### config.mk
export PLATFORM = asap7
export DESIGN_NAME = pedestrian_phase_timer
export DESIGN_NICKNAME = d
export VERILOG_FILES = /design/src/rtl/pedestrian_phase_timer.sv
export SDC_FILE = /design/constraint.sdc
export NUM_CORES = 1
export LEC_CHECK = 0
export ABC_AREA = 0
export BUFFER_PORTS_ARGS = -buffer_cell BUFx2_ASAP7_75t_R
export CAP_MARGIN = 5
export CORE_UTILIZATION = 45
export CORNER = WC
export CTS_CLUSTER_DIAMETER = 8
export CTS_CLUSTER_SIZE = 28
export DETAILED_ROUTE_END_ITERATION = 10
export GPL_ROUTABILITY_DRIVEN = 0
export HOLD_SLACK_MARGIN = 12.0
export PLACE_DENSITY = 0.7
export SETUP_SLACK_MARGIN = 30.0
export SLEW_MARGIN = 5
export SYNTH_ARGS = -nofsm -noshare
export SYNTH_HDL_FRONTEND = slang
export SYNTH_SLANG_ARGS = --single-unit
export TNS_END_PERCENT = 30
### constraint.sdc
# times in ps, capacitances in fF
create_clock -name clock -period 394 [get_ports clock]
set_input_delay 118.2 -clock clock [delete_from_list [all_inputs] [get_ports clock]]
set_output_delay 118.2 -clock clock [all_outputs]
set_load 0.5 [all_outputs]
### src/rtl/pedestrian_phase_timer.sv
// Car/pedestrian phase sequencer: one-second tick paced countdown through
// GREEN, YELLOW, ALL_RED and WALK with a latched pedestrian request.
module pedestrian_phase_timer #(
    parameter int GREEN_TIME  = 60,
    parameter int YELLOW_TIME = 4,
    parameter int CLEAR_TIME  = 2,
    parameter int WALK_TIME   = 40
) (
    input  logic       clock,
    input  logic       reset,
    input  logic       tick,
    input  logic       walk_request,
    output logic [6:0] master_timer,
    output logic       enable,
    output logic       car_green,
    output logic       car_yellow,
    output logic       car_red,
    output logic       request_pending
);

    typedef enum logic [1:0] {
        ST_GREEN   = 2'd0,
        ST_YELLOW  = 2'd1,
        ST_ALL_RED = 2'd2,
        ST_WALK    = 2'd3
    } state_t;

    localparam logic [6:0] GREEN_LD  = 7'(GREEN_TIME);
    localparam logic [6:0] YELLOW_LD = 7'(YELLOW_TIME);
    localparam logic [6:0] CLEAR_LD  = 7'(CLEAR_TIME);
    localparam logic [6:0] WALK_LD   = 7'(WALK_TIME);

    state_t     state_q, state_d;
    logic [6:0] timer_q, timer_d;
    logic       pending_q, pending_d;

    always_ff @(posedge clock) begin
        if (reset) begin
            state_q   <= ST_GREEN;
            timer_q   <= GREEN_LD;
            pending_q <= 1'b0;
        end else begin
            state_q   <= state_d;
            timer_q   <= timer_d;
            pending_q <= pending_d;
        end
    end

    always_comb begin
        state_d   = state_q;
        timer_d   = timer_q;
        pending_d = pending_q | walk_request;
        if (tick) begin
            if (timer_q != 7'd0) begin
                timer_d = timer_q - 7'd1;
            end else begin
                unique case (state_q)
                    ST_GREEN: begin
                        // Rest in green with the timer parked at zero until a press arrives.
                        if (pending_q) begin
                            state_d = ST_YELLOW;
                            timer_d = YELLOW_LD;
                        end
                    end
                    ST_YELLOW: begin
                        state_d = ST_ALL_RED;
                        timer_d = CLEAR_LD;
                    end
                    ST_ALL_RED: begin
                        state_d   = ST_WALK;
                        timer_d   = WALK_LD;
                        pending_d = 1'b0;
                    end
                    ST_WALK: begin
                        state_d = ST_GREEN;
                        timer_d = GREEN_LD;
                    end
                    default: begin
                        state_d = ST_GREEN;
                        timer_d = GREEN_LD;
                    end
                endcase
            end
        end
    end

    always_comb begin
        car_green  = 1'b0;
        car_yellow = 1'b0;
        car_red    = 1'b0;
        enable     = 1'b0;
        unique case (state_q)
            ST_GREEN:   car_green  = 1'b1;
            ST_YELLOW:  car_yellow = 1'b1;
            ST_ALL_RED: car_red    = 1'b1;
            ST_WALK: begin
                car_red = 1'b1;
                enable  = 1'b1;
            end
            default:    car_green  = 1'b1;
        endcase
    end

    assign master_timer    = timer_q;
    assign request_pending = pending_q;

endmodule

==> results.yml, run 1 <==
global_routing:
  m2_usage_pct: 11.5
  grt_busiest_layer: "M2"
  grt_pass1_wl_um: 271
  grt_max_degree: 8
  grtUsageTotal_pct: 5.21
  grt-ovfl-total: 0
  grt_pass1_vias: 644
  use_m3_pct: 8.99
  grtUsagem4_pct: 2.16
cells_and_area:
  diodes: 0
  register_area_um2: 2.93
  multi_input_area_um2: 4.58
  layout-drive-gt1-share_pct: 47.5
  final_cell_area_um2: 11.3
  fillers: 96
  area_growth_pct: 33.0
  layout.cells.non_filler: 129
  final_nets: 104
  final_util_pct: 65.3
sta:
  drv_slew: 0
  clock.fmax_mhz: 2720
  finalHoldViolations: 0
  worst_slew_pin_slew_ps: 96.6
  period_needed_ps: 368
  min_period_over_period_pct: 93.3
  rsz0062_at_grt: "true"
  finalSetupTns_ps: 0
  finalSetupViolations: 0
  slew_headroom_pct: 69.8
  finClkSkew_ps: 3.71
  fin_hold_ws_ps: 84.7
floorplan:
  design.portCount: 16
  die_w_um: 6.34
  core-area_um2: 17.3
  die-height_um: 6.34
  start_util_pct: 49.1
  rows: 15
  die_area_um2: 40.2
worst_setup_path:
  required_ps: 276
  worst_path_largest_cell_delay_ps: 91
  cp_max_fo: 4
  critPathCaptureType: "output pin"
  path_buf_inv: 2
  critPathKind: "reg -> out"
  critPathLaunch: "state_q[0]"
  crit_chain: "BUFx3, AND2x2, BUFx3"
  cpLargestDelayFamily: "flip-flops"
  crit-reg2reg-capture: "master_timer[4]"
  start_kind: "flop"
  cpMostUsedCell: "BUFx3"
  crit_end: "car_green"
  cpMaxStageDelayCell: "DFFHQNx1"
  path_depth: 3
  r2r-start: "state_q[1]"
  ff2ff_path_depth: 5
  cp.arrival_ps: 250
  ff2ff_setup_slack_ps: 49
drt:
  dr.pass1.iters: 3
  ant_nets: 0
  avgViaCountPerCell: 5.47
  wirelength_um: 162
  num_vias: 706
  avgRoutedWirePerCell_um: 1.26
  drc: 0
  drtIter0Drc: 23
synthesis:
  avgSynthCellArea_um2: 0.116
  synthCells: 73
  synth-simple-area-share_pct: 32.0
  synth_comb_area_leader: "simple AND/OR/NAND/NOR gates"
  synth-xor-area-share_pct: 1.89
  syn_nets: 77
  yosysUniqueCellTypes: 20
  yosys_warnings: 1
  synth_area_um2: 8.49
  synth_seq_area_share_pct: 34.4
  synthAdderAreaFrac_pct: 0
  synth-seq-cells: 10
  synth_compound_area_share_pct: 20.1
job:
  maxCapViolCount: 0
placement:
  dp_cells: 119
  dp_hpwl_um: 119
  port_buffers: 15
  dpl_cell_area_um2: 10.4
worst_hold_path:
  holdCritPathClass: "in -> reg"
clocking:
  ctsHoldBuffers: 0
  clkSlewWorstSetupHoldPaths_ps: 32
  numCtsBuffers: 3
  clock_latency_ps: 59
  tritoncts: "built"
  cts_num_sinks: 10
  cts_buffer_depth: 2
  htree_num_levels: 1
  ctsRootBufferMaster: "BUFx2"
power:
  power_leakage_nw: 149
  peakVddDrop_mv: 1.31
  powerDensity_nw_per_um2: 4580
run_status:
  outcome: "complete, no violations"
[cell usage after synthesis]
library cell	instances	area, um2
AND4x1	4	0.408
DFFHQNx1	10	2.92
NOR2x1	6	0.525
BUFx2	2	0.146
BUFx3	1	0.0875
AND3x1	7	0.612
XNOR2x2	1	0.160
AOI211x1	2	0.350
NAND3x1	1	0.160
INVx1	14	0.612
NAND2x1	1	0.0875
AND4x2	1	0.117
BUFx6f	1	0.146
OA211x2	3	0.350
AND2x2	3	0.262
OA21x2	7	0.714
AO21x1	2	0.175
OR3x1	5	0.437
OR4x1	1	0.102
AOI21x1	1	0.117
[placed cells by master (no fill, tap or decap), types with 2 or more instances in the layout]
master,count
AND2x2,3
AND3x1,7
AND4x1,4
AO21x1,2
AOI211x1,2
BUFx2,26
BUFx3,3
DFFHQNx1,9
INVx1,13
NOR2x1,6
OA211x2,3
OA21x2,7
OR3x1,5
[through the flow]
step	worst slack (ps)	power, W
after floorplan	82.0	0.0000320
after global routing	18.3	0.0000531
after CTS	23.5	0.0000519
final	26.2	0.0000517
after detailed placement	41.9	0.0000340
after global placement	48.9	0.0000340
[worst min-delay path by stage]
| stage | startpoint | end | slack [ps] | depth (start not counted) |
|---|---|---|---|---|
| finish | reset | master_timer[6] | 85 | 2 |
| global route | reset | master_timer[6] | 83 | 2 |
| CTS | reset | master_timer[6] | 83 | 2 |
| detailed placement | master_timer[6] | master_timer[6] | 98 | 1 |
| global placement | master_timer[6] | master_timer[6] | 96 | 1 |
| floorplan | master_timer[6] | master_timer[6] | 86 | 1 |
[per-layer routing]
metal  routed length [um]  share of wire [%]
M6                      0                  0
M3                     72                 44
M2                     68                 42
M4                     11                6.8
M5                      9                5.6
M7                      0                  0
[worst reg2reg max path: cells and delay by family, from the launching register on]
| kind | cells | stage delay (ps) |
|---|---|---|
| flops | 1 | 118 |
| buf+inv | 1 | 46 |
| simple gates | 3 | 111 |
| compound gates | 1 | 52 |
[flip-flops by register name, indices dropped and copies added, names as in the netlist]
| name | flops |
|---|---|
| master_timer | 7 |
| state_q | 2 |
| request_pending | 1 |
[final cells by class]
type	count	area share, %
Timing Repair Buffer	26	17.2
Inverter	14	5.56
Clock buffer	4	2.97
Sequential cell	10	26.0
Tap cell	30	7.75
Multi-Input combinational cell	45	40.6
[timing repair]
item | CTS | global route
pin swaps | 0 | 2
setup endpoints to repair | 5 | 5
gates cloned | 0 | 0
setup buffers | 6 | 0
gates resized for setup | 1 | 3
hold endpoints to repair | 0 | 0
[cells by family (layout without fill, tap and decap cells)]
logic type,after synthesis,in the layout
AND/OR/NAND/NOR,29,29
buffers and inverters,18,44
XOR/XNOR,1,1
flip-flops,10,10
AO/OA/AOI/OAI,15,15
[power breakdown]
group	switching [W]	internal, W	total, W
sequential	0.000000932	0.0000248	0.0000257
clock	0.00000868	0.00000966	0.0000183
combinational	0.00000345	0.00000405	0.00000761
total	0.0000131	0.0000385	0.0000517
Note: power is estimated with default switching activity, not from simulation.
==> run 2, diff against run 1 <==
- SETUP_SLACK_MARGIN: 30.0 -> 5.0
- SKIP_LAST_GASP: not set -> 1
- clock period: 394 -> 340 ps (I/O delays scaled with it)
==> run 2 against run 1 <==
The flow now finishes with violations (setup timing). Critical path type unchanged. Sequential share of layout area decreased by 1.6 points. Die area unchanged. Core utilization increased by 3.9 points. Setup slack got worse by 41 ps. Global-route usage increased by 0.84 points. Sequential cell count unchanged. Total power increased by 19%. Cell count increased by 5.4%. Cell area increased by 5.9%. Wire length increased by 14%. Combinational power increased by 37%. Hold slack got worse by 17 ps.
==> results.yml, run 2 (synthesis results as in run 1) <==
global_routing:
  grt_pass1_wl_um: 306
  grt-ovfl-total: 0
  grt_max_degree: 8
  grtUsageTotal_pct: 6.05
  grt_pass1_vias: 718
worst_setup_path:
  crit-reg2reg-capture: "master_timer[4]"
  r2r-start: "state_q[0]"
  ff2ff_path_depth: 6
  cp_max_fo: 3
  worst_path_largest_cell_delay_ps: 97
  start_kind: "flop"
  crit_chain: "BUFx3, AND2x4, BUFx6f"
  critPathCaptureType: "output pin"
  required_ps: 238
  cpMaxStageDelayCell: "DFFHQNx1"
  ff2ff_setup_slack_ps: 8
  path_buf_inv: 2
  cpLargestDelayFamily: "flip-flops"
  critPathKind: "reg -> out"
  cp.arrival_ps: 253
floorplan:
  rows: 15
  die_area_um2: 40.2
  die_w_um: 6.34
  design.portCount: 16
  die-height_um: 6.34
  start_util_pct: 49.1
  core-area_um2: 17.3
drt:
  wirelength_um: 184
  dr.pass1.iters: 4
  num_vias: 737
  drtIter0Drc: 10
  drc: 0
  avgRoutedWirePerCell_um: 1.35
  avgViaCountPerCell: 5.42
  wl_m3_um: 89
  ant_nets: 0
  drt-m2-wl_um: 70
  routed-wl-m4_um: 12
cells_and_area:
  largest_reg_flops: 7
  layout-drive-gt1-share_pct: 51.9
  diodes: 0
  final_nets: 111
  area_growth_pct: 40.9
  register_area_um2: 2.92
  fillers: 108
  final_cell_area_um2: 12.0
  final_cell_mix: "BUFx2 (31), INVx1 (11), DFFHQNx1 (10)"
  multi_input_area_um2: 4.64
  layout.cells.non_filler: 136
  layout_commonest_cell: "BUFx2"
power:
  peakVddDrop_mv: 1.48
  power_leakage_nw: 165
  powerDensity_nw_per_um2: 5130
placement:
  dp_slack_ps: 15.4
  dp_hpwl_um: 128
  dp_cells: 125
  dpl_cell_area_um2: 10.9
  port_buffers: 15
sta:
  drv_slew: 0
  worst_slew_pin_slew_ps: 94.9
  setup_ws_ps: -15.2
  finClkSkew_ps: 3.71
  fin_hold_ws_ps: 67.7
  clock.fmax_mhz: 2820
  finalSetupTns_ps: -33.6
  finalSetupViolations: 7
  finalHoldViolations: 0
  min_period_over_period_pct: 104
  period_needed_ps: 355
  slew_headroom_pct: 70.3
  rsz0062_at_grt: "true"
job:
  maxCapViolCount: 0
worst_hold_path:
  hold_depth: 2
  hold_start: "reset"
  holdCritPathClass: "in -> reg"
  min_to: "master_timer[6]"
clocking:
  clock_latency_ps: 59
  htree_num_levels: 1
  cts_buffer_depth: 2
  cts_num_sinks: 10
  clkSlewWorstSetupHoldPaths_ps: 33
  numCtsBuffers: 3
  ctsRootBufferMaster: "BUFx2"
  tritoncts: "built"
  ctsHoldBuffers: 0
run_status:
  outcome: "finished with violations"
  violations: "setup timing"
==> run 2: cell types whose count changed in the layout (fill, tap and decap cells not counted), sizes merged <==
cell,delta
BUF,+7
==> run 2: worst max-delay path by stage <==
stage | start | to | cells after the start
after floorplan | master_timer[5] | state_q[0] | 4
after global placement | tick | master_timer[4] | 5
after detailed placement | tick | master_timer[4] | 5
after CTS | state_q[1] | car_green | 3
after global routing | state_q[0] | car_green | 3
final | state_q[0] | car_green | 3
==> run 2: what timing repair did <==
item,in CTS,in global routing
endpoints found under the setup margin,10,12
pin swaps,1,1
setup buffers,6,1
gates resized for setup,7,3
==> run 2: layout make-up <==
type                    count  share of cell area (%)
clock buffers               4                    2.80
inverters                  14                    5.49
multi-input cells          45                    38.8
flip-flops and latches     10                    24.4
well taps                  30                    7.32
repair buffers             33                    21.2
==> run 2: through the flow <==
step                util (%)  total power, W
finish                  69.2       0.0000614
CTS                     68.5       0.0000609
global route            69.2       0.0000628
floorplan                  -       0.0000371
detailed placement      63.0       0.0000402
global placement        63.0       0.0000401
==> run 2: layer usage <==
metal	track usage, %	part of all wire, %	vias to the layer above
M4	1.96	6.5	14
M7	0	0	-
M3	11.5	48	38
M1	-	-	311
M5	4.11	6.0	0
M6	0	0	0
M2	12.2	38	374
==> run 2: report_power, final <==
group          switching [W]  internal [W]
Clock              0.0000103     0.0000112
Sequential       0.000000773     0.0000287
Combinational     0.00000479    0.00000551
==> run 3, diff against run 2 <==
- ABC_AREA: 0 -> 1
- PLACE_DENSITY: 0.7 -> 0.69
- SLEW_MARGIN: 5 -> not set
==> run 3 against run 2 <==
The run still ends with setup timing unresolved. Cell area increased by 22%. Non-clock buffer count rose by 8. Register-to-register slack got worse by 15 ps. Clock power about the same. Sequential share of layout area down 4.4 points. Highest routed layer unchanged. Largest cell class unchanged. Via count rose by 7.2%. Largest power group unchanged. Count of clock-buffer cells in the layout unchanged.
==> results.yml, run 3 <==
floorplan:
  design.portCount: 16
  die_area_um2: 45.6
  die-height_um: 6.75
  rows: 17
  die_w_um: 6.75
  start_util_pct: 47.1
  core-area_um2: 21.6
power:
  powerDensity_nw_per_um2: 5080
  peakVddDrop_mv: 1.76
  power_leakage_nw: 196
sta:
  period_needed_ps: 354
  setup_ws_ps: -13.7
  clock.fmax_mhz: 2830
  fin_hold_ws_ps: 88.5
  finalHoldViolations: 0
  finalSetupTns_ps: -47.4
  slew_headroom_pct: 70.9
  worst_slew_pin_slew_ps: 93.0
  drv_slew: 0
  rsz0062_at_grt: "true"
  min_period_over_period_pct: 104
  finClkSkew_ps: 3.97
  finalSetupViolations: 7
synthesis:
  synthTopCellsByArea: "DFFHQNx1 (29%), AOI21x1 (13%), NAND2x1 (11%)"
  synth_area_um2: 10.2
  yosys.area.top_type_share_pct: 28.7
  synth.top_cells.by_count: "NAND2x1 (13), AOI21x1 (11), DFFHQNx1 (10), INVx1 (10), NOR2x1 (9)"
  avgSynthCellArea_um2: 0.120
  yosysMostFrequentCell: "NAND2x1"
  synthCells: 85
  yosys.area.top_type: "DFFHQNx1"
  synth_seq_area_share_pct: 28.7
  syn_nets: 89
  yosys_warnings: 1
  synth-seq-cells: 10
  synth-main-ff-cell: "DFFHQNx1"
  yosysUniqueCellTypes: 20
  synth-async-reset-ratio_pct: 0
worst_hold_path:
  hold_depth: 3
  holdCritPathClass: "in -> reg"
worst_setup_path:
  ff2ff_path_depth: 7
  start_kind: "flop"
  cp.arrival_ps: 252
  required_ps: 238
  critPathCaptureType: "output pin"
  cp_max_fo: 4
  critPathKind: "reg -> out"
cells_and_area:
  largest_reg_flops: 7
  final_util_pct: 67.5
  final_nets: 131
  layout.cells.non_filler: 160
  layout_commonest_cell: "BUFx2"
  diodes: 0
  final_cell_mix: "BUFx2 (34), NAND2x1 (13), AOI21x1 (11)"
  layout-drive-gt1-share_pct: 52.4
  fillers: 131
  area_growth_pct: 43.2
drt:
  drtIter0Drc: 16
  num_vias: 790
  dr.pass1.iters: 3
  ant_nets: 0
  avgViaCountPerCell: 4.94
  wirelength_um: 183
  avgRoutedWirePerCell_um: 1.14
  drc: 0
clocking:
  clkSlewWorstSetupHoldPaths_ps: 32
  clock_latency_ps: 61
  cts_buffer_depth: 2
  cts_num_sinks: 10
  ctsRootBufferMaster: "BUFx2"
  ctsHoldBuffers: 0
  tritoncts: "built"
  htree_num_levels: 1
  numCtsBuffers: 3
run_status:
  outcome: "finished with violations"
  violations: "setup timing"
placement:
  dp_hpwl_um: 149
  dp_cells: 141
  port_buffers: 15
job:
  maxCapViolCount: 0
global_routing:
  grt_pass1_wl_um: 304
  grt_max_degree: 7
  grtUsageTotal_pct: 5.65
  grt-ovfl-total: 0
  grt_pass1_vias: 792
run 3: power by group:
group | internal [W] | switching [W]
clock | 0.0000112 | 0.0000104
sequential | 0.0000292 | 0.000000965
combinational | 0.0000112 | 0.0000108
run 3: worst paths after layout:
| path | to | from | slack [ps] |
|---|---|---|---|
| min reg2reg | master_timer[6] | master_timer[6] | 128 |
| min | request_pending | tick | 88 |
| max | car_yellow | state_q[1] | -14 |
| max reg2reg | master_timer[4] | state_q[1] | -7 |
run 3: cell type report:
cell class / instances / area [um2] / share of cell area (%)
flip-flops and latches: 10 / 2.92 / 20.0
inverters: 14 / 0.714 / 4.91
repair buffers: 41 / 3.25 / 22.3
well taps: 34 / 0.991 / 6.81
clock buffers: 4 / 0.335 / 2.30
multi-input cells: 57 / 6.34 / 43.6
run 3: cells by family (layout without fill, tap and decap cells):
group / after synthesis / in the layout / synth area share, %
and+or+nand+nor: 34 / 34 / 33.4
AOI/OAI and AO/OA: 19 / 19 / 21.5
buffers and inverters: 18 / 59 / 10.0
DFF: 10 / 10 / 28.7
xor gates and xnor gates: 4 / 4 / 6.31
run 3: critical path, stage by stage (launching register included):
cell      delay [ps]
DFFHQNx1          84
BUFx3             44
INVx3             16
NOR2x1            18
BUFx3             29
run 3: timing repair:
item | 4_1_cts | 5_1_grt
cloned | 0 | 0
hold endpoints to repair | 0 | 0
gates resized for setup | 9 | 6
setup buffers | 7 | 8
setup endpoints to repair | 10 | 17
pin swaps | 1 | 0
run 3: per-stage QoR:
stage | total power [W] | setup slack (ps) | instance area (um2)
final | 0.0000739 | -13.7 | 14.6
after global routing | 0.0000768 | -23.2 | 14.6
after CTS | 0.0000720 | -13.4 | 13.9
after detailed placement | 0.0000510 | 9.99 | 12.7
after global placement | 0.0000508 | 13.9 | 12.7
after floorplan | 0.0000456 | 0.429 | 10.2
run 3: layer usage:
layer / track usage, % / wire, um / part of all wire (%) / up-vias
M1: - / - / - / 342
M2: 11.6 / 69 / 38 / 401
M3: 10.1 / 85 / 46 / 34
M4: 2.60 / 16 / 8.7 / 13
M5: 3.74 / 11 / 6.0 / 0
M6: 0 / 0 / 0 / 0
M7: 0 / 0 / 0 / -
